===== config.mk =====
export PLATFORM = ihp-sg13g2
export DESIGN_NAME = uart_cmd_receiver
export DESIGN_NICKNAME = d
export VERILOG_FILES = /design/src/rtl/uart_link_pkg.sv /design/src/rtl/uart_rx_byte.sv /design/src/rtl/uart_cmd_receiver.sv
export SDC_FILE = /design/constraint.sdc
export NUM_CORES = 1
export LEC_CHECK = 0
export BUFFER_PORTS_ARGS = -buffer_cell sg13g2_buf_2
export CORE_UTILIZATION = 45
export CTS_CLUSTER_SIZE = 4
export DETAILED_ROUTE_END_ITERATION = 6
export PLACE_DENSITY = 0.69
export SLEW_MARGIN = 5
export SYNTH_ARGS = -nofsm -noshare
export SYNTH_HDL_FRONTEND = slang
export SYNTH_SLANG_ARGS = --single-unit

===== constraint.sdc =====
create_clock -name clk -period 1.4 [get_ports clk]
set_input_delay 0.35 -clock clk [delete_from_list [all_inputs] [get_ports clk]]
set_output_delay 0.35 -clock clk [all_outputs]
set_load 0.03 [all_outputs]

===== src/rtl/uart_link_pkg.sv =====
// Shared definitions for the acquisition UART link (command receiver and waveform sender).
package uart_link_pkg;

  localparam logic [7:0] OP_NOP       = 8'h00;
  localparam logic [7:0] OP_ACQUIRE   = 8'h01;
  localparam logic [7:0] OP_THRESHOLD = 8'h02;
  localparam logic [7:0] OP_DELAY     = 8'h03;

  localparam int PKT_BYTES = 3;

  typedef enum logic [1:0] {
    ACQ_IDLE = 2'b00,
    ACQ_RAW  = 2'b01,
    ACQ_FIR  = 2'b10,
    ACQ_RSVD = 2'b11
  } acq_mode_t;

  typedef enum logic [2:0] {
    RX_IDLE,
    RX_START,
    RX_DATA,
    RX_STOP,
    RX_BREAK
  } rx_state_t;

endpackage


===== src/rtl/uart_rx_byte.sv =====
// Oversampling 8N1 byte receiver: 2-FF synchroniser, mid-bit sampling, framing check.
//  state    | meaning
//  RX_IDLE  | line idle, waiting for synchronised rx to go low
//  RX_START | half a bit into the start bit, confirm it is still low
//  RX_DATA  | sample 8 data bits mid-bit, LSB first
//  RX_STOP  | sample stop bit; high -> byte_valid, low -> frame_err
//  RX_BREAK | line held low after a framing error, wait for it to return high
module uart_rx_byte
  import uart_link_pkg::*;
#(
  parameter int CLKS_PER_BIT = 16
) (
  input  logic       clk,
  input  logic       rst_n,
  input  logic       uart_rx,
  output logic       byte_valid,
  output logic [7:0] byte_data,
  output logic       frame_err
);

  localparam int CW = $clog2(CLKS_PER_BIT);
  localparam logic [CW-1:0] HALF_LAST = CW'(CLKS_PER_BIT / 2 - 1);
  localparam logic [CW-1:0] BIT_LAST  = CW'(CLKS_PER_BIT - 1);

  logic          rx_meta;
  logic          rx_sync;
  rx_state_t     state;
  logic [CW-1:0] cnt;
  logic [2:0]    bit_idx;
  logic [7:0]    shreg;

  always_ff @(posedge clk or negedge rst_n) begin
    if (!rst_n) begin
      rx_meta <= 1'b1;
      rx_sync <= 1'b1;
    end else begin
      rx_meta <= uart_rx;
      rx_sync <= rx_meta;
    end
  end

  always_ff @(posedge clk or negedge rst_n) begin
    if (!rst_n) begin
      state      <= RX_IDLE;
      cnt        <= '0;
      bit_idx    <= '0;
      shreg      <= '0;
      byte_valid <= 1'b0;
      byte_data  <= '0;
      frame_err  <= 1'b0;
    end else begin
      byte_valid <= 1'b0;
      frame_err  <= 1'b0;
      case (state)
        RX_IDLE: begin
          if (!rx_sync) begin
            state <= RX_START;
            cnt   <= '0;
          end
        end
        RX_START: begin
          if (cnt == HALF_LAST) begin
            cnt <= '0;
            if (rx_sync) begin
              state <= RX_IDLE;
            end else begin
              state   <= RX_DATA;
              bit_idx <= '0;
            end
          end else begin
            cnt <= cnt + 1'b1;
          end
        end
        RX_DATA: begin
          if (cnt == BIT_LAST) begin
            cnt     <= '0;
            shreg   <= {rx_sync, shreg[7:1]};
            bit_idx <= bit_idx + 3'd1;
            if (bit_idx == 3'd7) state <= RX_STOP;
          end else begin
            cnt <= cnt + 1'b1;
          end
        end
        RX_STOP: begin
          if (cnt == BIT_LAST) begin
            cnt <= '0;
            if (rx_sync) begin
              byte_valid <= 1'b1;
              byte_data  <= shreg;
              state      <= RX_IDLE;
            end else begin
              frame_err <= 1'b1;
              state     <= RX_BREAK;
            end
          end else begin
            cnt <= cnt + 1'b1;
          end
        end
        RX_BREAK: begin
          if (rx_sync) state <= RX_IDLE;
        end
        default: state <= RX_IDLE;
      endcase
    end
  end

endmodule


===== src/rtl/uart_cmd_receiver.sv =====
// PC->FPGA command receiver: assembles [opcode][data_hi][data_lo] packets and
// updates the acquisition control registers.
module uart_cmd_receiver
  import uart_link_pkg::*;
#(
  parameter int CLKS_PER_BIT = 16,
  parameter int TIMEOUT_CLKS = 768
) (
  input  logic        clk,
  input  logic        rst_n,
  input  logic        uart_rx,
  output logic [1:0]  acquire,
  output logic [13:0] threshold,
  output logic [15:0] trig_delay,
  output logic        cmd_strobe,
  output logic [7:0]  cmd_opcode,
  output logic        frame_err,
  output logic        cmd_err,
  output logic        pkt_timeout
);

  localparam int TW = $clog2(TIMEOUT_CLKS);
  localparam logic [TW-1:0] TMR_LAST = TW'(TIMEOUT_CLKS - 1);
  localparam logic [1:0]    IDX_LAST = 2'(PKT_BYTES - 1);

  logic          byte_valid;
  logic [7:0]    byte_data;
  logic [1:0]    idx;
  logic [7:0]    op_byte;
  logic [7:0]    hi_byte;
  logic [TW-1:0] tmr;
  logic [15:0]   pkt_data;
  acq_mode_t     acq_q;

  uart_rx_byte #(
    .CLKS_PER_BIT(CLKS_PER_BIT)
  ) u_rx (
    .clk       (clk),
    .rst_n     (rst_n),
    .uart_rx   (uart_rx),
    .byte_valid(byte_valid),
    .byte_data (byte_data),
    .frame_err (frame_err)
  );

  // The last byte is decoded straight off the receiver output, so registers
  // update one clock after its byte_valid.
  assign pkt_data = {hi_byte, byte_data};
  assign acquire  = acq_q;

  always_ff @(posedge clk or negedge rst_n) begin
    if (!rst_n) begin
      idx         <= '0;
      op_byte     <= '0;
      hi_byte     <= '0;
      tmr         <= '0;
      acq_q       <= ACQ_IDLE;
      threshold   <= '0;
      trig_delay  <= '0;
      cmd_opcode  <= '0;
      cmd_strobe  <= 1'b0;
      cmd_err     <= 1'b0;
      pkt_timeout <= 1'b0;
    end else begin
      cmd_strobe  <= 1'b0;
      cmd_err     <= 1'b0;
      pkt_timeout <= 1'b0;
      if (frame_err) begin
        idx <= '0;
        tmr <= '0;
      end else if (byte_valid) begin
        tmr <= '0;
        if (idx == 2'd0) begin
          op_byte <= byte_data;
          idx     <= 2'd1;
        end else if (idx != IDX_LAST) begin
          hi_byte <= byte_data;
          idx     <= idx + 2'd1;
        end else begin
          idx <= '0;
          case (op_byte)
            OP_NOP: begin
              cmd_strobe <= 1'b1;
              cmd_opcode <= op_byte;
            end
            OP_ACQUIRE: begin
              if (pkt_data[1:0] == ACQ_RSVD) begin
                cmd_err <= 1'b1;
              end else begin
                acq_q      <= acq_mode_t'(pkt_data[1:0]);
                cmd_strobe <= 1'b1;
                cmd_opcode <= op_byte;
              end
            end
            OP_THRESHOLD: begin
              threshold  <= pkt_data[13:0];
              cmd_strobe <= 1'b1;
              cmd_opcode <= op_byte;
            end
            OP_DELAY: begin
              trig_delay <= pkt_data;
              cmd_strobe <= 1'b1;
              cmd_opcode <= op_byte;
            end
            default: cmd_err <= 1'b1;
          endcase
        end
      end else if (idx != 2'd0) begin
        if (tmr == TMR_LAST) begin
          idx         <= '0;
          tmr         <= '0;
          pkt_timeout <= 1'b1;
        end else begin
          tmr <= tmr + 1'b1;
        end
      end else begin
        tmr <= '0;
      end
    end
  end

endmodule


===== ihp-sg13g2_excerpts/config.mk =====
# Some lines of ihp-sg13g2/config.mk
# A value set with ?= is a default, which the design's own settings replace.
export DONT_USE_CELLS += \
sg13g2_lgcp_1 \
sg13g2_sighold \
sg13g2_slgcp_1 \
sg13g2_dfrbp_2
export CORE_MARGIN ?= 17.5
export PLACE_DENSITY ?= 0.65
export MIN_ROUTING_LAYER    ?= Metal2
export MAX_ROUTING_LAYER    ?= Metal5

===== ihp-sg13g2_excerpts/tech.lef =====
# Some lines of ihp-sg13g2/lef/sg13g2_tech.lef
LAYER Metal2
  TYPE ROUTING ;
  DIRECTION VERTICAL ;
  PITCH 0.48 ;
  WIDTH 0.20 ;
END Metal2
LAYER Metal3
  TYPE ROUTING ;
  DIRECTION HORIZONTAL ;
  PITCH 0.42 ;
  WIDTH 0.20 ;
END Metal3
LAYER Metal4
  TYPE ROUTING ;
  DIRECTION VERTICAL ;
  PITCH 0.48 ;
  WIDTH 0.20 ;
END Metal4
LAYER Metal5
  TYPE ROUTING ;
  DIRECTION HORIZONTAL ;
  PITCH 0.42 ;
  WIDTH 0.20 ;
END Metal5
# Some lines of ihp-sg13g2/lef/sg13g2_stdcell.lef
SITE CoreSite
  CLASS CORE ;
  SIZE 0.48 BY 3.78 ;
END CoreSite

===== ihp-sg13g2_excerpts/setRC.tcl =====
# Some lines of ihp-sg13g2/setRC.tcl
# Resistance in kohm and capacitance in pF, per um of wire. Final timing uses extracted values instead.
set_layer_rc -layer Metal2 -resistance 2.53519E-03 -capacitance 1.69121E-04
set_layer_rc -layer Metal3 -resistance 1.54329E-03 -capacitance 1.82832E-04
set_layer_rc -layer Metal4 -resistance 6.31424E-04 -capacitance 1.66454E-04
set_layer_rc -layer Metal5 -resistance 6.84051E-04 -capacitance 8.57431E-05
set_wire_rc -signal -resistance 2.07259E-03 -capacitance 1.73072E-04
set_wire_rc -clock -resistance 2.48603E-03 -capacitance 1.44812E-04

===== ihp-sg13g2_excerpts/cells.lib =====
/* Excerpt of the cell library that the flow read, with its values unchanged. Cells: for some kinds
   of gate, the type with the most total area after synthesis of the first run. Some cells of the
   worst setup path after synthesis of the first run are included. Delay tables are given for some
   arcs of that path. Other cells, attributes and tables are omitted. */
/* ihp-sg13g2/lib/sg13g2_stdcell_typ_1p20V_25C.lib */
library (sg13g2_stdcell_typ_1p20V_25C) {
  delay_model : table_lookup;
  capacitive_load_unit (1,pf);
  leakage_power_unit : "1pW";
  time_unit : "1ns";
  voltage_unit : "1V";
  input_threshold_pct_fall : 50;
  input_threshold_pct_rise : 50;
  nom_temperature : 25;
  nom_voltage : 1.2;
  output_threshold_pct_fall : 50;
  output_threshold_pct_rise : 50;
  slew_lower_threshold_pct_fall : 20;
  slew_lower_threshold_pct_rise : 20;
  slew_upper_threshold_pct_fall : 80;
  slew_upper_threshold_pct_rise : 80;
  operating_conditions (sg13g2_stdcell_typ_1p20V_25C) {
    process : 1;
    temperature : 25;
    voltage : 1.2;
  }
  lu_table_template (TIMING_DELAY_7x7ds1) {
    variable_1 : input_net_transition;
    variable_2 : total_output_net_capacitance;
  }
  cell (sg13g2_a21o_1) {
    area : 12.7008;
    cell_leakage_power : 158.296;
    pin (X) {
      direction : "output";
      function : "((A1*A2)+B1)";
      max_capacitance : 0.3;
    }
    pin (A1) {
      direction : "input";
      capacitance : 0.00271758;
    }
    pin (A2) {
      direction : "input";
      capacitance : 0.00280734;
    }
    pin (B1) {
      direction : "input";
      capacitance : 0.00263163;
    }
  }
  cell (sg13g2_buf_4) {
    area : 14.5152;
    pin (X) {
      direction : "output";
      function : "A";
      max_capacitance : 1.2;
      timing () {
        related_pin : "A";
        timing_sense : positive_unate;
        timing_type : combinational;
        cell_fall (TIMING_DELAY_7x7ds1) {
          index_1 ("0.0186, 0.0966, 0.174, 0.3294, 0.6408, 1.263, 2.5074");
          index_2 ("0.001, 0.0936, 0.156, 0.2592, 0.432, 0.72, 1.2");
          values ( \
            "0.0624446, 0.126646, 0.162059, 0.219971, 0.3164, 0.47678, 0.744084", \
            "0.0998451, 0.165055, 0.200625, 0.258456, 0.354944, 0.515315, 0.782426", \
            "0.124525, 0.191821, 0.227359, 0.285247, 0.381483, 0.541902, 0.809068", \
            "0.159644, 0.231784, 0.267445, 0.325087, 0.421314, 0.581694, 0.848629", \
            "0.206049, 0.287523, 0.324136, 0.381138, 0.476863, 0.636349, 0.903047", \
            "0.260422, 0.356317, 0.393672, 0.451581, 0.546171, 0.704788, 0.970741", \
            "0.316414, 0.433542, 0.476436, 0.536923, 0.632485, 0.792146, 1.05667" \
          );
        }
      }
    }
    pin (A) {
      direction : "input";
      capacitance : 0.00370215;
    }
  }
  cell (sg13g2_dfrbpq_1) {
    area : 48.9888;
    cell_leakage_power : 510.516;
    pin (Q) {
      direction : "output";
      function : "IQ";
      max_capacitance : 0.3;
      timing () {
        related_pin : "CLK";
        timing_sense : non_unate;
        timing_type : rising_edge;
        cell_fall (TIMING_DELAY_7x7ds1) {
          index_1 ("0.0186, 0.0966, 0.174, 0.3294, 0.6408, 1.263, 2.5074");
          index_2 ("0.001, 0.0234, 0.039, 0.0648, 0.108, 0.18, 0.3");
          values ( \
            "0.154285, 0.209118, 0.243731, 0.300859, 0.396453, 0.555453, 0.820278", \
            "0.191894, 0.246853, 0.281603, 0.338701, 0.434144, 0.593605, 0.857955", \
            "0.217177, 0.272107, 0.306819, 0.363899, 0.459339, 0.618299, 0.883161", \
            "0.253708, 0.308658, 0.343414, 0.400468, 0.495945, 0.654813, 0.919667", \
            "0.304544, 0.359502, 0.394272, 0.451322, 0.546755, 0.705678, 0.97054", \
            "0.373717, 0.428682, 0.463415, 0.520528, 0.615938, 0.774976, 1.03977", \
            "0.460282, 0.51517, 0.549932, 0.607023, 0.702482, 0.861511, 1.12629" \
          );
        }
      }
    }
    pin (CLK) {
      direction : "input";
      capacitance : 0.00276968;
    }
    pin (D) {
      direction : "input";
      capacitance : 0.00141962;
    }
    pin (RESET_B) {
      direction : "input";
      capacitance : 0.00508666;
    }
    ff (IQ,IQN) {
      clear : "RESET_B'";
      clocked_on : "CLK";
      next_state : "D";
    }
  }
  cell (sg13g2_mux2_1) {
    area : 18.144;
    cell_leakage_power : 246.339;
    pin (X) {
      direction : "output";
      function : "(!S*A0)+(S*A1)";
      max_capacitance : 0.3;
    }
    pin (A0) {
      direction : "input";
      capacitance : 0.00278055;
    }
    pin (A1) {
      direction : "input";
      capacitance : 0.00288461;
    }
    pin (S) {
      direction : "input";
      capacitance : 0.00505031;
    }
  }
  cell (sg13g2_nand2_1) {
    area : 7.2576;
    cell_leakage_power : 81.2456;
    pin (Y) {
      direction : "output";
      function : "!(A*B)";
      max_capacitance : 0.3;
    }
    pin (A) {
      direction : "input";
      capacitance : 0.00288593;
    }
    pin (B) {
      direction : "input";
      capacitance : 0.00297812;
    }
  }
  cell (sg13g2_nor2_1) {
    area : 7.2576;
    cell_leakage_power : 82.9235;
    pin (Y) {
      direction : "output";
      function : "!(A+B)";
      max_capacitance : 0.3;
    }
    pin (A) {
      direction : "input";
      capacitance : 0.00304068;
    }
    pin (B) {
      direction : "input";
      capacitance : 0.00291906;
    }
  }
}

After elaboration in Yosys (flattened, before gate mapping)
Cells that the tools add are included.
Widths: inputs -> output; s select.
- bits in registers: 101
- latch bits: 0
- memory bits (writable): 0
- memory bits (read-only): 0
- bits of input ports: 3
- output and inout port bits: 44
- memories kept: 0
- add/subtract/negate cells: 4
- multiply operators: 0
- div/mod/pow operators: 0
- $lt $le $gt $ge: 0
- equality and inequality tests: 21
- shift operators: 0
- mux-type cells: 51
- bitwise logic cells: 4
- reduce and logical (&&, ||, !) cells: 23
- operator list (cell ; count):
    $mux 10 ; 4
    $mux 3 ; 10
    $mux 1 ; 20
    $reduce_and 6->1 ; 3
    $eq 8x2->1 const B ; 2
    $pmux 8 s2 ; 1
    $pmux 3 s5 ; 1
    $mux 2 ; 7
    $mux 4 ; 3
    $pmux 4 s3 ; 1
    $add 10x1->10 const B ; 1
    $eq 10x10->1 const B ; 1
    $ne 2x1->1 const B ; 5
    $reduce_and 5->1 ; 2
    $reduce_bool 3->1 ; 3
    $eq 8x1->1 const B ; 1
    $logic_not 8->1 ; 1
    $mux 8 ; 1
    $ne 2x2->1 const B ; 4
    $reduce_and 4->1 ; 2
    $eq 3x2->1 const B ; 2
    $eq 3x3->1 const B ; 2
    $pmux 3 s2 ; 1
    $reduce_and 2->1 ; 3
    other kinds (15) ; 22

Depth between registers and ports, before layout
Gate-level depths: netlist of the first run.
- depth after elaboration: 7
- mapped depth: 7
- gate-level depth less buffers: 5

By module
A second synthesis of the first run with hierarchy kept.
- cells, all modules: 312
- area, all modules: 7644.0 sq um
- by module, submodules not included (module ; times used ; cells each ; area an instance (sq um) ; sequential area each (sq um)):
    uart_cmd_receiver ; 1 ; 196 ; 5152.9 ; 3478.2
    uart_rx_byte ; 1 ; 116 ; 2491.1 ; 1469.7

Worst setup path after synthesis of the first run
OpenSTA, ideal clock, no wires.
- path type: reg-to-reg
- start point: register op_byte[6]
- end point: register threshold[0]
- data arrival time: 1.022 ns
- setup slack: 0.256 ns
- stages on the path, launching flop included: 7
- period minus slack after synthesis: 1.144 ns
- cells stage by stage: dfrbpq_1 nor4_2 nand4_1 buf_4 nor3_2 buf_8 mux2_1
- cells in the longest elaborated chain, start to end: 2
- RTL lines (what ; RTL line ; source):
    from (decl) ; uart_cmd_receiver.sv:29 ; logic [7:0] op_byte;
    from (signal assigned) ; uart_cmd_receiver.sv:74 ; op_byte <= byte_data;
    $eq 8x2->1 ; uart_cmd_receiver.sv:81 ; case (op_byte)
    $reduce_and 5->1 (no line) ; n/a ;
    to (signal assigned) ; uart_cmd_receiver.sv:96 ; threshold <= pkt_data[13:0];
    to (decl) ; uart_cmd_receiver.sv:13 ; output logic [13:0] threshold,
No other way between the ends.
A chain may end at the register's enable or synchronous reset.

Worst setup path in the final report of the first run
- start point: register op_byte[6]
- end point: register threshold[3]
The elaborated chain is that of the path after synthesis.

Cells and area after synthesis of the first run, for the excerpt's cell types
- cells by type (library cell ; count ; total area (sq um)):
    dfrbpq_1 ; 101 ; 4947.9
    mux2_1 ; 59 ; 1070.5
    nor2_1 ; 28 ; 203.2
    a21o_1 ; 6 ; 76.2
    nand2_1 ; 10 ; 72.6
    buf_4 ; 1 ; 14.5
    types not in the excerpt (27) ; 106 ; 1135.7
    all cells ; 311 ; 7520.6

Cell delays on the worst setup path before layout of the first run
OpenSTA, ideal clock, no wires.
- path type: reg-to-reg
- clock arrival at the launching flip-flop: 0.0000 ns
- arc by arc (library cell ; timing arc ; transitions ; slew at the input (ns) ; fanout ; output load (pF) ; cell delay (ns)):
    dfrbpq_1 ; CLK -> Q ; rise -> fall ; 0.0000 ; 3 ; 0.0112 ; 0.1703
    nor4_2 ; A -> Y ; fall -> rise ; 0.0438 ; 1 ; 0.0031 ; 0.1322
    nand4_1 ; D -> Y ; rise -> fall ; 0.0910 ; 1 ; 0.0036 ; 0.1275
    buf_4 ; A -> X ; fall -> fall ; 0.0861 ; 6 ; 0.0251 ; 0.1118
    nor3_2 ; C -> Y ; fall -> rise ; 0.0359 ; 5 ; 0.0291 ; 0.1794
    buf_8 ; A -> X ; rise -> rise ; 0.2164 ; 10 ; 0.0510 ; 0.1487
    mux2_1 ; S -> X ; rise -> fall ; 0.0466 ; 1 ; 0.0014 ; 0.1518
- data arrival time: 1.0217 ns
- data required time: 1.2776 ns
- setup slack: 0.2559 ns

==> flow_summary.json, run 1 <==
{
  "dp_hpwl_um": 8000,
  "setup-tns-final_ns": 0,
  "area_growth_pct": 13.7,
  "grt_max_degree": 17,
  "viasPerCell": 6.01,
  "relSlewSlack_pct": 89.1,
  "worst-setup-path-type": "reg2reg",
  "syn_area_per_cell_um2": 24.2,
  "port_buffers": 46,
  "wl_metal4_um": 21,
  "htreeDepth": 4,
  "clk_pin_slew_ns": 0.04,
  "rsz0062_at_grt": "no",
  "wirelength_um": 10700,
  "reg2reg_to": "threshold[3]$_DFFE_PN0P_",
  "die_width_um": 164,
  "cpMaxStageDelayCell": "nand4_1",
  "fill_cells": 846,
  "syn_nets": 314,
  "power_leakage_uw": 0.519,
  "track_usage_pct": 5.59,
  "ys_ff_latch": 101,
  "fmax_ghz": 0.793,
  "fin_crit_ns": 1.26,
  "violations": "fanout limit",
  "crit_family": "simple AND/OR/NAND/NOR gates",
  "powerDensity_nw_per_um2": 709,
  "cp_max_fo": 8,
  "setup_viol_count_final": 0,
  "cts.sinks": 101,
  "r2r-start": "op_byte[6]$_DFFE_PN0P_",
  "core_um2": 16000,
  "gr-total-overflow": 0,
  "tap_cells": 0,
  "ant_nets": 0,
  "ff2ff_path_depth": 5,
  "yosysWarnings": 1,
  "final_cell_mix": "dfrbpq_1 (101), mux2_1 (59), buf_2 (48), buf_1 (32), nor2_1 (28)",
  "die_h_um": 164,
  "remaining_drc_errors": 0,
  "io_pins": 47,
  "min_path_type": "in2reg",
  "holdCritStartpoint": "uart_rx",
  "grt_pass1_vias": 2641,
  "first_iter_violations": 79,
  "whs_endpoint": "u_rx.rx_meta$_DFF_PN1_",
  "max_cap_viol_count": 0,
  "wl_metal3_um": 4690,
  "drv_slew": 0,
  "worst_clock_skew_ns": 0.00826,
  "vias": 2469,
  "hold_buffers": 0,
  "final_common_cell": "dfrbpq_1",
  "die_area_um2": 27000,
  "cts_tree": "done",
  "cp_slowest_stage_delay_ns": 0.24,
  "drive_above_1_share_pct": 20.0,
  "peakVddDrop_mv": 10.9,
  "worst_setup_path_start_kind": "register",
  "first_pass_iters": 4,
  "cts_setup_buffers": 0,
  "setup_ws_ns": 0.140,
  "routedWlPerCell_um": 26.1,
  "num_rows": 33,
  "dpl_worst_slack_ns": 0.133,
  "r2r_slack_ns": 0.14,
  "finalCritPeriodShare_pct": 90.0,
  "grt_first_pass_wirelength_um": 17000,
  "antenna_cells": 0,
  "yosysUniqueCellTypes": 33,
  "clk_latency_ns": 0.34,
  "min_path_cells": 2,
  "netlist_area_um2": 7520,
  "cp_num_buf_inv": 1,
  "critPathArrivalTime_ns": 1.48,
  "outcome": "finished, violations left",
  "hold_viol_final": 0,
  "cts_buffers": 17,
  "drv_fanout": 1,
  "seq_area_frac_synth_pct": 65.8,
  "cp_cell_sequence": "nor4_2 > nand4_1 > nor3_2 > buf_1 > mux2_1",
  "max-clock-path-buffers": 2,
  "syn_inst": 311,
  "end_kind": "register",
  "clockRootBuffer": "buf_4",
  "gp_congestion": 0.452,
  "antenna_found_initial": 0,
  "fin_nets": 405,
  "post_cts_resized": 0,
  "cp.required_ns": 1.62,
  "worst_pin_slew_ns": 0.272,
  "metal2_length_um": 6020,
  "start_util_pct": 46.9
}
## power breakdown
part	switching [uW]	internal [uW]	total (uW)
Combinational	202	190	393
Clock	693	886	1580
Sequential	73.4	4020	4090
## layer usage
metal | vias up | track usage, % | part of all wire [%]
Metal3 | 9 | 8.83 | 44
Metal5 | - | 0 | 0
Metal4 | 0 | 0 | 0.20
Metal1 | 1350 | - | -
Metal2 | 1110 | 14.1 | 56
## per-stage QoR
| step | std cells | utilization [%] | area, um^2 | power (uW) | hold slack, ns |
|---|---|---|---|---|---|
| after floorplan | 311 | - | 7520 | 4410 | 0.184 |
| after global placement | 383 | 50.5 | 8100 | 4510 | 0.185 |
| after detailed placement | 383 | 50.5 | 8100 | 4520 | 0.184 |
| after CTS | 411 | 53.3 | 8550 | 6100 | 0.106 |
| after global routing | 411 | 53.3 | 8550 | 6260 | 0.0950 |
| final | 411 | 53.3 | 8550 | 6070 | 0.118 |
## synthesized netlist by cell type (all sizes together)
cell type / number / area [um^2]
mux2: 66 / 1210
nor4: 4 / 54.4
a22oi: 3 / 32.5
nand2b: 3 / 27.2
and3: 1 / 12.7
xor2: 4 / 58.1
nand4: 4 / 43.5
nand2: 11 / 83.5
and2: 2 / 18.1
nor2: 31 / 236
o21ai: 5 / 45.4
or2: 2 / 18.1
a21oi: 7 / 63.5
nor3: 14 / 134
a21o: 6 / 76.2
and4: 1 / 14.5
dfrbpq: 101 / 4950
buf: 10 / 116
or4: 1 / 16.3
xnor2: 5 / 72.6
inv: 12 / 65.3
nand3: 3 / 27.2
nor2b: 13 / 122
nand3b: 2 / 25.4
## worst register-to-register path, stage delays in order, from the launching register on
cell and delay, ns:
dfrbpq_1 0.20, nor4_2 0.14, nand4_1 0.24, nor3_2 0.12, buf_1 0.24, mux2_1 0.21
## registers in the layout (all words and copies together) (netlist names), 3 cells and up
name	count
threshold	14
cmd_opcode	8
u_rx.cnt	4
hi_byte	8
u_rx.byte_data	8
u_rx.shreg	8
trig_delay	16
tmr	10
u_rx.bit_idx	3
u_rx.state	3
op_byte	8
## cells by family (layout without fill, tap and decap cells)
kind of cell | count (synthesis) | count (layout) | share of synthesized area (%)
AO/OA/AOI/OAI | 21 | 21 | 2.89
XOR/XNOR | 9 | 9 | 1.74
buffers and inverters | 22 | 122 | 2.41
flip-flops | 101 | 101 | 65.8
multiplexers | 66 | 66 | 16.1
AND/OR/NAND/NOR | 92 | 92 | 11.1
## worst max-delay path by stage
stage	from	endpoint	slack (ns)	depth (start not counted)
after detailed placement	op_byte[6]$_DFFE_PN0P_	threshold[1]$_DFFE_PN0P_	0.13	5
after global routing	op_byte[6]$_DFFE_PN0P_	trig_delay[5]$_DFFE_PN0P_	0.02	6
after CTS	op_byte[6]$_DFFE_PN0P_	threshold[3]$_DFFE_PN0P_	0.12	5
after floorplan	op_byte[6]$_DFFE_PN0P_	threshold[0]$_DFFE_PN0P_	0.26	6
after global placement	op_byte[6]$_DFFE_PN0P_	trig_delay[1]$_DFFE_PN0P_	0.17	6
final	op_byte[6]$_DFFE_PN0P_	threshold[3]$_DFFE_PN0P_	0.14	5
## layout make-up
class	instances	area [um^2]	share of cell area (%)
Timing Repair Buffer	82	697	8.15
Sequential cell	101	4950	57.8
Multi-Input combinational cell	188	2390	28.0
Clock inverter	11	59.9	0.700
Clock buffer	17	392	4.58
Inverter	12	65.3	0.764
Power figures use the tool's default switching activity.
==> inputs of run 2 (changes only) <==
==> constraint.sdc (replaced) <==
create_clock -name clk -period 1.4 [get_ports clk]
set_input_delay 0.14 -clock clk [delete_from_list [all_inputs] [get_ports clk]]
set_output_delay 0.14 -clock clk [all_outputs]
set_load 0.03 [all_outputs]
==> run 2 against run 1 <==
Register-to-register slack about the same. Die area is the same. Utilization up 0.079 points. Non-clock buffer count increased by 1. Global-route usage rose by 0.15 points. Largest power group unchanged. First-iteration DRC count up 42%. Routed wire length about the same. Fmax rose by 0.54%. Sequential cell count is the same. Critical endpoint is now trig_delay[2]$_DFFE_PN0P_. The flow still finishes with violations (fanout limit).
==> flow_summary.json, run 2 (synthesis gave the netlist of run 1 again) <==
{
  "outcome": "finished, violations left",
  "violations": "fanout limit",
  "antenna_cells": 0,
  "antenna_found_initial": 0,
  "clockRootBuffer": "buf_4",
  "setup-tns-final_ns": 0,
  "cts_tree": "done",
  "first_pass_iters": 4,
  "worst_clock_skew_ns": 0.00389,
  "post_cts_resized": 0,
  "ant_nets": 0,
  "worst_pin_slew_ns": 0.295,
  "final_common_cell": "dfrbpq_1",
  "dp_hpwl_um": 8030,
  "dpl_worst_slack_ns": 0.149,
  "drv_fanout": 1,
  "io_pins": 47,
  "gp_congestion": 0.452,
  "fmax_ghz": 0.798,
  "clk_pin_slew_ns": 0.04,
  "largest_registers": "trig_delay (16), threshold (14), tmr (10)",
  "fin_crit_ns": 1.25,
  "cts_buffers": 17,
  "cp_num_buf_inv": 1,
  "worst_setup_path_start_kind": "register",
  "clk_latency_ns": 0.34,
  "relSlewSlack_pct": 88.2,
  "cp_slowest_stage_delay_ns": 0.23,
  "power_switching_uw": 956,
  "core_um2": 16000,
  "p_clk_share_pct": 25.9,
  "area_growth_pct": 13.9,
  "port_buffers": 46,
  "max_cap_viol_count": 0,
  "register_area_um2": 4950,
  "critPathArrivalTime_ns": 1.47,
  "p_comb_share_pct": 6.5,
  "start_util_pct": 46.9,
  "gr-total-overflow": 0,
  "cts.sinks": 101,
  "drive_above_1_share_pct": 20.9,
  "cts_setup_buffers": 0,
  "cp_max_fo": 7,
  "power_leakage_uw": 0.518,
  "track_usage_pct": 5.74,
  "max-clock-path-buffers": 2,
  "tap_cells": 0,
  "remaining_drc_errors": 0,
  "largest_reg_flops": 16,
  "htreeDepth": 4,
  "finalCritPeriodShare_pct": 89.6,
  "cp.required_ns": 1.62,
  "peakVddDrop_mv": 5.60,
  "die_h_um": 164,
  "seq_power_share_pct": 67.6,
  "min_path_type": "in2async",
  "end_kind": "register",
  "first_iter_violations": 112,
  "wirelength_um": 10700,
  "worst-setup-path-type": "reg2reg",
  "num_rows": 33,
  "p_sw_share_pct": 15.8,
  "hold_viol_final": 0,
  "routedWlPerCell_um": 26.0,
  "die_area_um2": 27000,
  "drv_slew": 0,
  "top_register": "trig_delay",
  "r2r_slack_ns": 0.15,
  "setup_viol_count_final": 0,
  "viasPerCell": 6.00,
  "vias": 2471,
  "fill_cells": 844,
  "powerDensity_nw_per_um2": 707,
  "grt_max_degree": 17,
  "setup_ws_ns": 0.146,
  "cp_cell_sequence": "nor4_2 > nand4_1 > nor2_2 > nand2_2 > buf_1 > mux2_2",
  "grt_first_pass_wirelength_um": 17500,
  "cpMaxStageDelayCell": "nand4_1",
  "rsz0062_at_grt": "no",
  "grt_pass1_vias": 2692,
  "multi_input_area_um2": 2390,
  "die_width_um": 164,
  "internal-power_uw": 5100,
  "hold_buffers": 1,
  "final_cell_mix": "dfrbpq_1 (101), mux2_1 (59), buf_2 (54), nor2_1 (28), buf_1 (28)",
  "holdWs_ns": 0.0259,
  "fin_nets": 406,
  "crit_family": "simple AND/OR/NAND/NOR gates"
}
## run 2: stage by stage
stage / cells / util, % / instance area [um^2] / total power, uW
2_1_floorplan: 311 / - / 7520 / 4410
3_3_place_gp: 383 / 50.5 / 8100 / 4510
3_5_place_dp: 383 / 50.5 / 8100 / 4530
4_1_cts: 412 / 53.4 / 8570 / 6100
5_1_grt: 412 / 53.4 / 8570 / 6250
6_report: 412 / 53.4 / 8570 / 6060
## run 2: power by group through the flow
| stage | Combinational, uW | Sequential [uW] | Clock (uW) |
|---|---|---|---|
| after global placement | 379 | 4130 | 0 |
| final | 393 | 4090 | 1570 |
| after global routing | 436 | 4100 | 1710 |
| after CTS | 395 | 4090 | 1620 |
| after detailed placement | 390 | 4130 | 0 |
| after floorplan | 299 | 4110 | 0 |
## run 2: cell type report
cell class              count  area share [%]
clock buffers              17            4.58
flip-flops and latches    101            57.8
inverters                  12           0.763
repair buffers             83            8.28
clock inverters            11           0.699
multi-input cells         188            27.9
## run 2: worst paths after layout
path                                              from                   endpoint  depth (start not counted)
min in group clk                u_rx.rx_meta$_DFF_PN1_     u_rx.rx_sync$_DFF_PN1_                          0
max in group asynchronous                        rst_n     op_byte[3]$_DFFE_PN0P_                          3
worst min-delay path                             rst_n  cmd_opcode[6]$_DFFE_PN0P_                          1
worst min register to register  u_rx.rx_meta$_DFF_PN1_     u_rx.rx_sync$_DFF_PN1_                          0
worst max register to register  op_byte[7]$_DFFE_PN0P_  trig_delay[2]$_DFFE_PN0P_                          6
worst max-delay path            op_byte[7]$_DFFE_PN0P_  trig_delay[2]$_DFFE_PN0P_                          6
## run 2: per-layer routing
metal | part of all wire, % | GRT usage [%] | vias up | wire (um)
Metal1 | - | - | 1343 | -
Metal2 | 54 | 14.0 | 1104 | 5780
Metal3 | 45 | 9.45 | 24 | 4850
Metal4 | 0.92 | 0 | 0 | 99
Metal5 | 0 | 0 | - | 0
==> inputs of run 3 (changes only) <==
- CORE_UTILIZATION: 45 -> 39
- PLACE_DENSITY: 0.69 -> 0.62
==> run 3 against run 2 <==
The run still ends with fanout limit unresolved. Combinational power fell by 2%. Fmax fell by 3.2%. First-iteration DRC count rose by 7.1%. Worst setup slack got worse by 0.042 ns. Largest power group unchanged.
==> flow_summary.json, run 3 (synthesis gave the netlist of run 1 again) <==
{
  "die_width_um": 174,
  "setup-tns-final_ns": 0,
  "wl_metal4_um": 16,
  "vias": 2495,
  "routedWlPerCell_um": 26.5,
  "cp_max_fo": 6,
  "fill_cells": 1067,
  "critPathArrivalTime_ns": 1.51,
  "rsz0062_at_grt": "no",
  "powerDensity_nw_per_um2": 710,
  "tap_cells": 0,
  "r2r_slack_ns": 0.10,
  "finalCritPeriodShare_pct": 92.5,
  "num_rows": 36,
  "hold_buffers": 1,
  "cts_tree": "done",
  "start_util_pct": 40.0,
  "clockRootBuffer": "buf_4",
  "drv_fanout": 1,
  "worst_clock_skew_ns": 0.00472,
  "setup_ws_ns": 0.105,
  "dpl_worst_slack_ns": 0.121,
  "die_area_um2": 30200,
  "grt_first_pass_wirelength_um": 17900,
  "drv_slew": 0,
  "top_register": "trig_delay",
  "final_common_cell": "dfrbpq_1",
  "fin_crit_ns": 1.30,
  "setup_viol_count_final": 0,
  "dp_hpwl_um": 8110,
  "wirelength_um": 10800,
  "die_h_um": 174,
  "hold_viol_final": 0,
  "clk_latency_ns": 0.33,
  "min_path_type": "in2async",
  "power_leakage_uw": 0.694,
  "grt_pass1_vias": 2691,
  "outcome": "finished, violations left",
  "holdWs_ns": 0.0562,
  "cts.sinks": 101,
  "antenna_found_initial": 0,
  "track_usage_pct": 5.13,
  "post_cts_resized": 0,
  "remaining_drc_errors": 0,
  "drive_above_1_share_pct": 20.8,
  "end_kind": "register",
  "antenna_cells": 0,
  "largest_registers": "trig_delay (16), threshold (14), tmr (10)",
  "grt_max_degree": 17,
  "cts_setup_buffers": 0,
  "core_um2": 18800,
  "fmax_ghz": 0.772,
  "cp.required_ns": 1.62,
  "metal2_length_um": 6120,
  "port_buffers": 46,
  "first_iter_violations": 120,
  "worst_pin_slew_ns": 0.339,
  "relSlewSlack_pct": 86.5,
  "final_cell_mix": "dfrbpq_1 (101), mux2_1 (59), buf_2 (53), nor2_1 (28), buf_1 (26)",
  "max_cap_viol_count": 0,
  "worst_setup_path_start_kind": "register",
  "cts_buffers": 17,
  "ant_nets": 0,
  "wl_metal3_um": 4680,
  "clk_pin_slew_ns": 0.04,
  "first_pass_iters": 4,
  "largest_reg_flops": 16,
  "max-clock-path-buffers": 2,
  "htreeDepth": 4,
  "gr-total-overflow": 0,
  "io_pins": 47,
  "fin_nets": 403,
  "viasPerCell": 6.10,
  "peakVddDrop_mv": 4.82,
  "worst-setup-path-type": "reg2reg",
  "gp_congestion": 0.490,
  "area_growth_pct": 13.6,
  "violations": "fanout limit"
}
## run 3: changes by cell type in the layout (fill, tap and decap cells not counted), sizes merged
cell	change
buf	-3
## run 3: layout make-up
class,instances,area (um^2),area share [%]
timing repair buffer,80,686,8.03
sequential,101,4950,57.9
multi-input combinational,188,2390,28.0
clock inverter,11,59.9,0.701
inverter,12,65.3,0.765
clock buffer,17,392,4.59
## run 3: path summary, 6_finish.rpt
kind,from,endpoint,cells past startpoint
worst min-delay path,rst_n,pkt_timeout$_DFF_PN0_,1
min in group clk,u_rx.rx_meta$_DFF_PN1_,u_rx.rx_sync$_DFF_PN1_,0
max in group asynchronous,rst_n,trig_delay[3]$_DFFE_PN0P_,3
worst max-delay path,u_rx.cnt[3]$_DFFE_PN0P_,u_rx.state[0]$_DFFE_PN0P_,4
worst min register to register,u_rx.rx_meta$_DFF_PN1_,u_rx.rx_sync$_DFF_PN1_,0
worst max register to register,u_rx.cnt[3]$_DFFE_PN0P_,u_rx.state[0]$_DFFE_PN0P_,4
## run 3: power by group
part / total [uW] / switching, uW / internal [uW]
combinational: 386 / 198 / 188
clock: 1580 / 694 / 886
sequential: 4100 / 75.6 / 4020
## run 3: worst max-delay path, stage by stage, from the launching register on
cell      delay (ns)
dfrbpq_1        0.24
nand4_1         0.30
nor2b_1         0.14
nor4_1          0.27
mux2_1          0.23
## run 3: per-layer routing
metal | track usage, % | vias to the layer above | part of all wire (%)
Metal4 | 0 | 3 | 0.15
Metal5 | 0 | - | 0.065
Metal3 | 7.98 | 11 | 43
Metal2 | 13.1 | 1141 | 57
Metal1 | - | 1340 | -
## run 3: through the flow
stage / power, uW / instance area, um^2 / utilization [%] / std cells
after floorplan: 4410 / 7520 / - / 311
after global placement: 4500 / 8070 / 42.9 / 380
after detailed placement: 4520 / 8070 / 42.9 / 380
after CTS: 6110 / 8540 / 45.4 / 409
after global routing: 6260 / 8540 / 45.4 / 409
final: 6060 / 8540 / 45.4 / 409
